`src/rtl/ht_rx_pkg.sv`:
```
// Shared types and constants for the hattrick bit-serial receive core.
package ht_rx_pkg;

  typedef enum logic {HUNT = 1'b0, LOCK = 1'b1} state_e;

  // Descrambler polynomial 1+x^14+x^15: taps index the line history.
  localparam int TAP_A    = 13;
  localparam int TAP_B    = 14;
  localparam int HIST_LEN = 15;

  localparam logic [15:0] SYNC_DEFAULT = 16'hF628;

  function automatic int cnt_w(input int n);
    return (n < 1) ? 1 : $clog2(n + 1);
  endfunction

endpackage

```
`src/rtl/ht_descrambler.sv`:
```
// Self-synchronising descrambler (1+x^14+x^15). Only compiled when
// HT_RX_DESCRAMBLER_EN is defined.
`ifdef HT_RX_DESCRAMBLER_EN
module ht_descrambler
  import ht_rx_pkg::*;
(
  input  logic                clock,
  input  logic                reset,
  input  logic                A,
  output logic                d,
  output logic [HIST_LEN-1:0] hist
);

  assign d = A ^ hist[TAP_A] ^ hist[TAP_B];

  always_ff @(posedge clock or negedge reset)
    if (!reset) hist <= '0;
    else        hist <= {hist[HIST_LEN-2:0], A};

endmodule
`endif

```
`src/rtl/ht_rx_core.sv`:
```
// Bit-serial receive core: optional descrambler (HT_RX_DESCRAMBLER_EN),
// sync-word hunt, then one FRAME_LEN-bit payload passed to Z.
module ht_rx_core
  import ht_rx_pkg::*;
#(
  parameter logic [15:0] SYNC_WORD = SYNC_DEFAULT,
  parameter int          FRAME_LEN = 64
) (
  input  logic clock,
  input  logic reset,
  input  logic A,
  output logic Z
);

  localparam int            CW   = cnt_w(FRAME_LEN);
  localparam logic [CW-1:0] LAST = CW'(FRAME_LEN - 1);

  logic d;

`ifdef HT_RX_DESCRAMBLER_EN
  logic [HIST_LEN-1:0] hist;
  logic                unused_hist;

  ht_descrambler u_dscr (
    .clock (clock),
    .reset (reset),
    .A     (A),
    .d     (d),
    .hist  (hist)
  );
  // History is exported for debug visibility only.
  assign unused_hist = ^hist;
`else
  assign d = A;
`endif

  state_e        state, state_n;
  logic [CW-1:0] cnt, cnt_n;
  logic [14:0]   sreg;
  logic [15:0]   win;
  logic          z_n;

  assign win = {sreg, d};

  always_ff @(posedge clock or negedge reset)
    if (!reset) begin
      state <= HUNT;
      cnt   <= '0;
      sreg  <= '0;
      Z     <= 1'b0;
    end else begin
      state <= state_n;
      cnt   <= cnt_n;
      sreg  <= win[14:0];
      Z     <= z_n;
    end

  // Sync is not searched in LOCK, so an in-payload sync pattern is data.
  always_comb begin
    state_n = state;
    cnt_n   = cnt;
    z_n     = 1'b0;
    case (state)
      HUNT:
        if (win == SYNC_WORD) begin
          state_n = LOCK;
          cnt_n   = '0;
        end
      LOCK: begin
        z_n = d;
        if (cnt == LAST) begin
          state_n = HUNT;
          cnt_n   = '0;
        end else begin
          cnt_n = cnt + CW'(1);
        end
      end
      default: state_n = HUNT;
    endcase
  end

endmodule

```
`config.mk`:
```
export PLATFORM = ihp-sg13g2
export DESIGN_NAME = ht_rx_core
export DESIGN_NICKNAME = d
export VERILOG_FILES = /design/src/rtl/ht_rx_pkg.sv /design/src/rtl/ht_descrambler.sv /design/src/rtl/ht_rx_core.sv
export SDC_FILE = /design/constraint.sdc
export NUM_CORES = 1
export LEC_CHECK = 0
export BUFFER_PORTS_ARGS = -buffer_cell sg13g2_buf_4
export CAP_MARGIN = 5
export CORE_AREA = 25 25 88 91
export DETAILED_ROUTE_END_ITERATION = 7
export DIE_AREA = 0 0 113 116
export MAX_ROUTING_LAYER = Metal4
export RECOVER_POWER = 25
export REMOVE_ABC_BUFFERS = 1
export SKIP_CTS_REPAIR_TIMING = 1
export SLEW_MARGIN = 0
export SYNTH_ARGS = -nofsm -noshare
export SYNTH_HDL_FRONTEND = slang
export SYNTH_SLANG_ARGS = --single-unit
export TNS_END_PERCENT = 50
```
`constraint.sdc`:
```
create_clock -name clock -period 0.8 [get_ports clock]
set_input_delay 0.16 -clock clock [delete_from_list [all_inputs] [get_ports clock]]
set_output_delay 0.16 -clock clock [all_outputs]
set_load 0.05 [all_outputs]
```
Word level (Yosys, flattened, before mapping)
Index checks and enable logic that the tools add are counted.
{"block": "classes", "eq_ne": 3, "bitwise_logic": 1, "mux": 7, "add_sub_neg": 1}
{"cell": "$eq A16 B16 Y1 const B", "count": 1}
{"cell": "$mux W7", "count": 2}
{"cell": "$pmux W7 S2", "count": 1}
{"cell": "$add A7 B1 Y7 const B", "count": 1}
{"cell": "$eq A7 B6 Y1 const B", "count": 1}
{"cell": "$mux W1", "count": 3}
{"cell": "$ne A2 B2 Y1 const B", "count": 1}
{"cell": "$pmux W1 S2", "count": 1}
{"cell": "$not A1 Y1", "count": 1}
{"block": "word_totals", "out_inout_bits": 1, "in_bits": 3, "ff_bits": 24, "wordCells": 16}

Longest topological paths before layout
Gate-level depths: netlist of the first run.
{"block": "depth", "ltp_word": 3, "ltp_mapped": 4, "depth_no_buf": 4}

Worst setup path before layout of the first run
Ideal clock, no wire load.
{"block": "synth_path", "kind": "register -> register", "from": "register sreg[1]", "to": "register cnt[6]", "setup_time_ns": 0.131, "synth_period_minus_slack_ns": 0.840, "required_ns": 0.669, "path_stages_with_launch": 4, "t_arrival_ns": 0.709, "slack_ns": -0.040, "path_buffers": 0, "cell_sequence": "dfrbpq_1 -> or4_1 -> nor4_2 -> a21oi_1"}
{"block": "synth_via", "elab_chain_len": 2}
{"item": "start: declaration", "line_no": "ht_rx_core.sv:39", "source": "logic [14:0] sreg;"}
{"item": "start signal: assignment", "line_no": "ht_rx_core.sv:54", "source": "sreg <= win[14:0];"}
{"item": "$eq A16 B16 Y1", "line_no": "ht_rx_core.sv:65", "source": "if (win == SYNC_WORD) begin"}
{"item": "$ne A2 B2 Y1 (no source line)"}
{"item": "end signal: assignment", "line_no": "ht_rx_core.sv:53", "source": "cnt <= cnt_n;"}
{"item": "end: declaration", "line_no": "ht_rx_core.sv:38", "source": "logic [CW-1:0] cnt, cnt_n;"}
Every way passes these cells.
A chain may end at the register's enable or synchronous reset.

Final worst setup path of the first run
{"block": "layout_path", "from": "register sreg[3]", "to": "register cnt[2]"}
Same word-level chain as after synthesis.

==> run_results.csv, run 1 <==
group,metric,value,unit
status,run_status,"complete, but fails checks",
status,violated_checks,"negative setup slack",
global_routing,grt_antenna_before_repair,0,
layout,area.sequential,1180,µm²
global_routing,grt_start_max_net_pins,9,
sta,worst-slew-pin-transition,0.170,ns
place,port_buffers,3,
sta,final_max_slew_viol_count,0,
layout,final_layout_size_suffix_gt1_share,11.6,%
drt,detail_route.wl_per_cell,22.6,µm
synth,avg_inst_size_synth,23.0,µm²
critical_path,crit_fanout,6,
sta,final_hold_viol_count,0,
clocking,clk_pin_slew_worst_paths,0.06,ns
drt,dr_wl_metal3,933,µm
place,post_placement_cell_area,1800,µm²
layout,n_antenna_cell,0,
global_routing,wire_length_of_the_first_global_routing_pass,3610,µm
floorplan,pin_count,4,
synth,netlist-cell-type-count,19,
floorplan,die_y,116,µm
drt,route.final.wire_length,2150,µm
layout,n_fill_cell,232,
synth,synthDominantCellAreaShare,72.0,%
global_routing,grt.overflow.total,0,
clocking,tritoncts_clock_tree,"built",
clocking,cts.sinks,24,
drt,via_per_inst,5.96,
place,gp_routability_congestion,0.560,
min_path,hold_path.class,"reg2reg",
floorplan,die_width,113,µm
critical_path,setup.reg_to_reg.worst_slack,-0.08,ns
floorplan,floorplan.initialDensity,40.7,%
floorplan,tapcell.inserted,0,
flow_run,cap_viol_max_count,0,
clocking,h_tree_depth,2,
critical_path,worstReg2RegStart,"sreg[3]",
sta,timing.final.crit_share,111,%
synth,syn-cell-area,1630,µm²
sta,final_worst_path_period_need,0.884,ns
sta,max-slew-margin-rel,93.2,%
drt,dr.pass1.iters,4,
synth,ys_warn_count,1,
critical_path,worst-r2r-cell-count,4,
place,post-dp-hpwl,1630,µm
place,pre_cts_ws,-0.119,ns
drt,metal4RoutedLength,16,µm
global_routing,globalRouteTotalUtil,3.56,%
critical_path,timing.critical_path.from,"sreg[3]",
power,ir_drop,14.7,mV
critical_path,crit_path_class,"reg2reg",
layout,fin_area,1840,µm²
sta,rsz_0062_raised_after_global_routing,"yes",
critical_path,arrival_time_at_the_worst_endpoint,0.96,ns
drt,highest-signal-layer,"Metal4",
layout,multiInputGateArea,428,µm²
clocking,number_of_clock_buffers_inserted_by_tritoncts,5,
floorplan,dieArea,13100,µm²
drt,routed_vias,566,
clocking,clock_path_buffers,2,
sta,clock.fmax,1130,MHz
layout,design.final.nets,100,
global_routing,first_global_vias,632,
synth,yosys.area.top_type,"dfrbpq_1",
sta,hold_slack,0.211,ns
synth,synth-seq-area-share,72.0,%
drt,remaining_antenna_violation_count,0,
power,p_per_area,1090,nW/µm²
sta,setup_slack,-0.0841,ns
drt,post-route-drc-count,0,
critical_path,kind_of_launch_point_of_the_worst_setup_path,"flip-flop",
layout,flow.area_growth_from_synthesis,12.8,%
floorplan,fp-row-count,17,
synth,flip_flop_and_latch_count_after_synthesis,24,
synth,yosys-top-cells-area,"dfrbpq_1, nand2_1, o21ai_1, or4_1, mux2_1",
sta,fanout_violations,0,
critical_path,setup.worst_path.end,"cnt[2]",
critical_path,critPathRequiredTime,0.87,ns
clocking,insertion_delay,0.19,ns
sta,fin_skew,0.00488,ns
critical_path,endpoint_kind,"flip-flop",
synth,post_synth_inst_count,71,
drt,drt-initial-drc-count,15,
sta,finalSetupTns,-0.535,ns
drt,detail_route.wirelength.metal2,1200,µm
power,leakage,145,nW
critical_path,crit-reg2reg-capture,"cnt[2]",
clocking,cts_root_buf,"buf_2",
sta,finalSetupViolations,8,
floorplan,placeable_area,4010,µm²
==> synth_stat cells (all sizes together) <==
library cell and count:
nor3 1, inv 5, dfrbpq 24, a21o 1
nor2b 1, and2 1, buf 1, mux2 2
nor4 1, nand4 2, xnor2 1, o21ai 8
xor2 1, a21oi 1, or4 3, nand2 11
nand3 3, nand2b 3, and4 1
==> per-stage QoR <==
step                cells  total power, W  util [%]
global route           95         0.00207      45.9
CTS                    95         0.00202      45.9
global placement       90         0.00168      44.8
floorplan              70         0.00164         -
detailed placement     90         0.00168      44.8
finish                 95         0.00200      45.9
==> cells by family (layout without fill, tap and decap cells) <==
| family | after synthesis | in the layout | share of synthesized area (%) |
|---|---|---|---|
| simple gates | 27 | 27 | 16.1 |
| flops | 24 | 24 | 72.0 |
| xor+xnor | 2 | 2 | 1.78 |
| buf+inv | 6 | 30 | 2.11 |
| mux | 2 | 2 | 2.22 |
| compound gates | 10 | 10 | 5.78 |
==> worst min path at each step <==
stage          startpoint  endpoint  slack [ns]  cells past startpoint
2_1_floorplan    sreg[10]  sreg[11]        0.19                      0
3_3_place_gp     sreg[11]  sreg[12]        0.20                      0
3_5_place_dp     sreg[12]  sreg[13]        0.20                      0
4_1_cts                 A   sreg[0]        0.12                      2
5_1_grt             reset  sreg[14]        0.22                      1
6_report         sreg[12]  sreg[13]        0.21                      0
==> where the power goes <==
part	total (W)	internal, W	switching, W
sequential	0.00161	0.00160	0.0000110
clock	0.000344	0.000125	0.000219
combinational	0.0000415	0.0000152	0.0000263
==> area by class of cell <==
class / count / area share [%]
Inverter: 5 / 1.48
Timing Repair Buffer: 20 / 8.87
Sequential cell: 24 / 63.9
Clock buffer: 5 / 2.46
Multi-Input combinational cell: 41 / 23.3
==> sequential cells by signal, summed over array words and instances, names as in the netlist <==
| register | flops |
|---|---|
| sreg | 15 |
| Z | 1 |
| cnt | 7 |
| state | 1 |
==> cell usage in the layout, fill, tap and decap left out <==
master,instances
dfrbpq_1,23
buf_1,16
nand2_1,11
o21ai_1,8
buf_2,7
inv_1,5
or4_1,3
nand3_1,3
nand2b_1,3
nand4_1,2
mux2_1,2
and4_1,1
and2_1,1
nor4_2,1
a21oi_2,1
xor2_1,1
nor2b_1,1
nor3_1,1
a21o_1,1
xnor2_1,1
dlygate4sd2_1,1
buf_4,1
dfrbpq_2,1
==> routing by layer <==
metal   vias up  track usage [%]
Metal1      312                -
Metal2      250             6.19
Metal3        4             4.31
Metal4        0                0
Metal5        -                -
==> critical path, stage by stage (launching register included) <==
cell and delay, ns:
dfrbpq_1 0.19, or4_1 0.23, nor4_2 0.12, buf_2 0.15, o21ai_1 0.07
No activity file was read; power rests on OpenSTA's default activity.
==> inputs of run 2 (changes only) <==
Settings changed: PLACE_DENSITY set to 0.6.
==> run_results.csv, run 2 (synthesis results as in run 1) <==
group,metric,value,unit
status,run_status,"complete, but fails checks",
status,violated_checks,"negative setup slack",
sta,final_max_slew_viol_count,0,
global_routing,grt_antenna_before_repair,0,
layout,fin_area,1830,µm²
clocking,clock_path_buffers,2,
critical_path,critPathRequiredTime,0.87,ns
power,ir_drop,3.92,mV
place,gp_routability_congestion,0.570,
drt,dr.pass1.iters,4,
layout,layoutNonFillerInstCount,94,
floorplan,tapcell.inserted,0,
drt,dr_wl_metal3,972,µm
place,post-dp-hpwl,1660,µm
global_routing,wire_length_of_the_first_global_routing_pass,3790,µm
floorplan,pin_count,4,
sta,hold_slack,0.216,ns
global_routing,grt_start_max_net_pins,9,
clocking,number_of_clock_buffers_inserted_by_tritoncts,5,
clocking,cts_root_buf,"buf_2",
sta,final_hold_viol_count,0,
clocking,cts.sinks,24,
sta,finalSetupViolations,8,
sta,rsz_0062_raised_after_global_routing,"yes",
sta,fin_skew,0.00776,ns
layout,area.sequential,1180,µm²
layout,multiInputGateArea,423,µm²
clocking,insertion_delay,0.20,ns
place,post_placement_cell_area,1790,µm²
layout,n_fill_cell,234,
layout,flow.area_growth_from_synthesis,12.2,%
layout,commonest_non_fill_non_tap_cells_in_the_layout,"dfrbpq_1, buf_1, nand2_1, buf_2, o21ai_1",
sta,max-slew-margin-rel,92.7,%
global_routing,grt.overflow.total,0,
min_path,hold_path.class,"reg2reg",
sta,final_worst_path_period_need,0.934,ns
place,dp_cells,88,
power,leakage,144,nW
critical_path,endpoint_kind,"flip-flop",
floorplan,fp-row-count,17,
drt,routed_vias,571,
global_routing,first_global_vias,620,
critical_path,crit_path_class,"reg2reg",
drt,detail_route.wl_per_cell,23.0,µm
drt,remaining_antenna_violation_count,0,
drt,post-route-drc-count,0,
sta,worst-slew-pin-transition,0.184,ns
drt,via_per_inst,6.07,
layout,design.final.nets,99,
layout,top_flop_regs,"sreg x15, cnt x7",
floorplan,floorplan.initialDensity,40.7,%
sta,timing.final.crit_share,117,%
sta,fanout_violations,0,
floorplan,dieArea,13100,µm²
layout,final_layout_size_suffix_gt1_share,12.8,%
drt,route.final.wire_length,2160,µm
drt,highest-signal-layer,"Metal4",
sta,clock.fmax,1070,MHz
critical_path,crit_fanout,2,
critical_path,kind_of_launch_point_of_the_worst_setup_path,"flip-flop",
floorplan,die_y,116,µm
floorplan,die_width,113,µm
sta,setup_slack,-0.134,ns
clocking,tritoncts_clock_tree,"built",
power,p_per_area,1090,nW/µm²
layout,n_antenna_cell,0,
critical_path,arrival_time_at_the_worst_endpoint,1.01,ns
drt,detail_route.wirelength.metal2,1170,µm
floorplan,placeable_area,4010,µm²
power,report.power.total,0.00201,W
drt,drt-initial-drc-count,29,
layout,top_register,"sreg",
global_routing,globalRouteTotalUtil,3.76,%
flow_run,cap_viol_max_count,0,
layout,largest_reg_flops,15,
drt,metal4RoutedLength,13,µm
clocking,h_tree_depth,2,
clocking,clk_pin_slew_worst_paths,0.07,ns
place,port_buffers,3,
layout,final_common_cell,"dfrbpq_1",
## run 2: changes by cell type in the layout (fill, tap and decap cells not counted)
cell     delta
buf_1       -3
a21oi_2     -1
buf_2       +2
a21oi_1     +1
## run 2: routing by layer
| metal | GRT usage, % | vias to the layer above |
|---|---|---|
| Metal1 | - | 308 |
| Metal2 | 6.54 | 257 |
| Metal3 | 4.54 | 6 |
| Metal4 | 0 | 0 |
| Metal5 | - | - |
## run 2: path summary, 6_finish.rpt
| kind | start | endpoint | slack, ns | depth (start not counted) |
|---|---|---|---|---|
| setup / recovery | sreg[6] | state | -0.13 | 5 |
| hold / removal | sreg[1] | sreg[2] | 0.22 | 0 |
| setup reg to reg | sreg[6] | state | -0.13 | 5 |
| hold reg to reg | sreg[1] | sreg[2] | 0.22 | 0 |
| max in group asynchronous | reset | cnt[1] | 0.33 | 2 |
| min in group asynchronous | reset | sreg[3] | 0.23 | 1 |
## run 2: final cells by class
type / instances / share of cell area, %
flip-flops and latches: 24 / 64.3
multi-input cells: 41 / 23.1
repair buffers: 19 / 8.71
clock buffers: 5 / 2.48
inverters: 5 / 1.49
## run 2: where the power goes
group | internal (W) | switching (W)
sequential | 0.00160 | 0.0000112
combinational | 0.0000140 | 0.0000256
clock | 0.000125 | 0.000228
## run 2: per-stage QoR
stage                     utilization, %  setup slack (ns)  TNS (ns)
after global routing                45.7            -0.176     -1.23
after floorplan                        -           -0.0399    -0.227
final                               45.7            -0.134    -0.844
after global placement              44.6            -0.109    -0.822
after detailed placement            44.6            -0.133    -0.927
after CTS                           45.7            -0.113    -0.809
## run 2: worst max-delay path, stage by stage (launching register included)
cell and delay, ns:
dfrbpq_1 0.19, inv_1 0.03, nand4_1 0.18, buf_1 0.12
or4_1 0.20, o21ai_1 0.11
==> inputs of run 3 (changes only) <==
Settings changed: SETUP_SLACK_MARGIN set to 0.15.
==> run_results.csv, run 3 (synthesis results as in run 1) <==
group,metric,value,unit
layout,final_common_cell,"dfrbpq_1",
floorplan,floorplan.initialDensity,40.7,%
power,netSwitchingPower,0.000263,W
global_routing,globalRouteTotalUtil,3.76,%
critical_path,setup.reg_to_reg.worst_slack,-0.13,ns
layout,n_fill_cell,234,
critical_path,endpoint_kind,"flip-flop",
clocking,clk_pin_slew_worst_paths,0.07,ns
floorplan,die_width,113,µm
power,leakage,144,nW
critical_path,worstReg2RegStart,"sreg[6]",
place,pre_cts_ws,-0.133,ns
clocking,cts.sinks,24,
power,ir_drop,3.92,mV
floorplan,dieArea,13100,µm²
sta,rsz_0062_raised_after_global_routing,"yes",
layout,flow.area_growth_from_synthesis,12.9,%
global_routing,wire_length_of_the_first_global_routing_pass,3790,µm
layout,final_layout_size_suffix_gt1_share,13.8,%
critical_path,arrival_time_at_the_worst_endpoint,1.00,ns
critical_path,worstPathCellList,"inv_1, nand4_1, buf_1, or4_1, o21ai_1",
power,power.clock.fraction,17.5,%
clocking,h_tree_depth,2,
layout,n_antenna_cell,0,
layout,fin_area,1840,µm²
global_routing,first_global_vias,620,
layout,design.final.nets,99,
layout,commonest_non_fill_non_tap_cells_in_the_layout,"dfrbpq_1, buf_1, nand2_1, buf_2, o21ai_1",
clocking,tritoncts_clock_tree,"built",
floorplan,fp-row-count,17,
critical_path,kind_of_launch_point_of_the_worst_setup_path,"flip-flop",
critical_path,worst-r2r-cell-count,5,
sta,final_worst_path_period_need,0.925,ns
power,seq_power_share,80.4,%
critical_path,worstPathBufferInverterCount,2,
min_path,hold_path.class,"reg2reg",
critical_path,critical_path.slowest_cell,"or4_1",
floorplan,placeable_area,4010,µm²
status,run_status,"complete, but fails checks",
sta,final_hold_viol_count,0,
power,power_frac_comb,2.1,%
power,swShare,13.1,%
critical_path,crit_path_class,"reg2reg",
sta,final_max_slew_viol_count,0,
drt,dr_wl_metal3,980,µm
floorplan,pin_count,4,
clocking,cts_root_buf,"buf_2",
drt,detail_route.wirelength.metal2,1170,µm
place,post-dp-hpwl,1660,µm
clocking,clock_path_buffers,2,
critical_path,critical_path_cell_count,5,
global_routing,grt_antenna_before_repair,0,
critical_path,critPathRequiredTime,0.87,ns
sta,max-slew-margin-rel,93.1,%
critical_path,setup.worst_path.end,"state",
critical_path,critical_path.top_delay_family,"simple AND/OR/NAND/NOR gates",
place,gp_routability_congestion,0.570,
sta,finalSetupViolations,8,
critical_path,crit_fanout,2,
drt,routed_vias,576,
floorplan,tapcell.inserted,0,
drt,metal4RoutedLength,15,µm
place,post_placement_cell_area,1790,µm²
sta,fin_skew,0.00725,ns
power,cellInternalPower,0.00175,W
place,port_buffers,3,
global_routing,grt_start_max_net_pins,9,
sta,fanout_violations,0,
drt,dr.pass1.iters,5,
layout,top_register,"sreg",
drt,post-route-drc-count,0,
critical_path,timing.critical_path.from,"sreg[6]",
layout,top_flop_regs,"sreg x15, cnt x7",
critical_path,critical_path.max_stage_delay,0.20,ns
global_routing,grt.overflow.total,0,
flow_run,cap_viol_max_count,0,
drt,drt-initial-drc-count,19,
sta,clock.fmax,1080,MHz
sta,hold_slack,0.216,ns
floorplan,die_y,116,µm
drt,route.final.wire_length,2160,µm
sta,setup_slack,-0.125,ns
clocking,number_of_clock_buffers_inserted_by_tritoncts,5,
drt,remaining_antenna_violation_count,0,
clocking,insertion_delay,0.20,ns
sta,timing.final.crit_share,116,%
power,p_per_area,1090,nW/µm²
layout,largest_reg_flops,15,
drt,via_per_inst,6.13,
drt,detail_route.wl_per_cell,23.0,µm
critical_path,crit-reg2reg-capture,"state",
status,violated_checks,"negative setup slack",
sta,worst-slew-pin-transition,0.173,ns
run 3: cell count changes in the layout (fill, tap and decap cells not counted):
cell,delta
dfrbpq_1,-1
buf_8,+1
dfrbpq_2,+1
buf_4,-1
run 3: routing by layer:
layer	vias up	GRT usage [%]	share of wire (%)
Metal5	-	-	0
Metal4	0	0	0.69
Metal3	8	4.54	45
Metal2	260	6.54	54
Metal1	308	-	-
run 3: worst reg2reg max path, delay by kind of cell, from the launching register on:
| kind | cells | stage delay (ns) |
|---|---|---|
| AO/OA/AOI/OAI | 1 | 0.11 |
| buffers and inverters | 2 | 0.15 |
| AND/OR/NAND/NOR | 2 | 0.37 |
| flip-flops | 1 | 0.19 |
run 3: worst min path at each step:
stage                     slack [ns]  endpoint      from  cells after the start
after floorplan                 0.19  sreg[11]  sreg[10]                      0
after global placement          0.19   sreg[3]   sreg[2]                      0
after detailed placement        0.20   sreg[7]   sreg[6]                      0
after CTS                       0.12   sreg[0]         A                      2
after global routing            0.22   sreg[3]     reset                      1
final                           0.22   sreg[2]   sreg[1]                      0
run 3: area by class of cell:
cell class	count	area, µm²	area share (%)
Inverter	5	27.2	1.48
Clock buffer	5	45.4	2.46
Sequential cell	24	1180	64.0
Multi-Input combinational cell	41	423	22.9
Timing Repair Buffer	19	169	9.15
run 3: power by group through the flow:
stage               combinational (W)  clock (W)  sequential (W)
floorplan                  0.00000587          0         0.00164
global placement            0.0000421          0         0.00164
detailed placement          0.0000429          0         0.00164
CTS                         0.0000426   0.000363         0.00161
global route                0.0000465   0.000399         0.00162
finish                      0.0000417   0.000351         0.00162
run 3: stage by stage:
stage | utilization (%) | total power (W) | setup TNS (ns) | cells
after CTS | 45.7 | 0.00202 | -0.809 | 93
after global routing | 46.0 | 0.00206 | -1.23 | 94
final | 46.0 | 0.00201 | -0.819 | 94
after global placement | 44.6 | 0.00168 | -0.822 | 88
after floorplan | - | 0.00164 | -0.227 | 70
after detailed placement | 44.6 | 0.00168 | -0.927 | 88
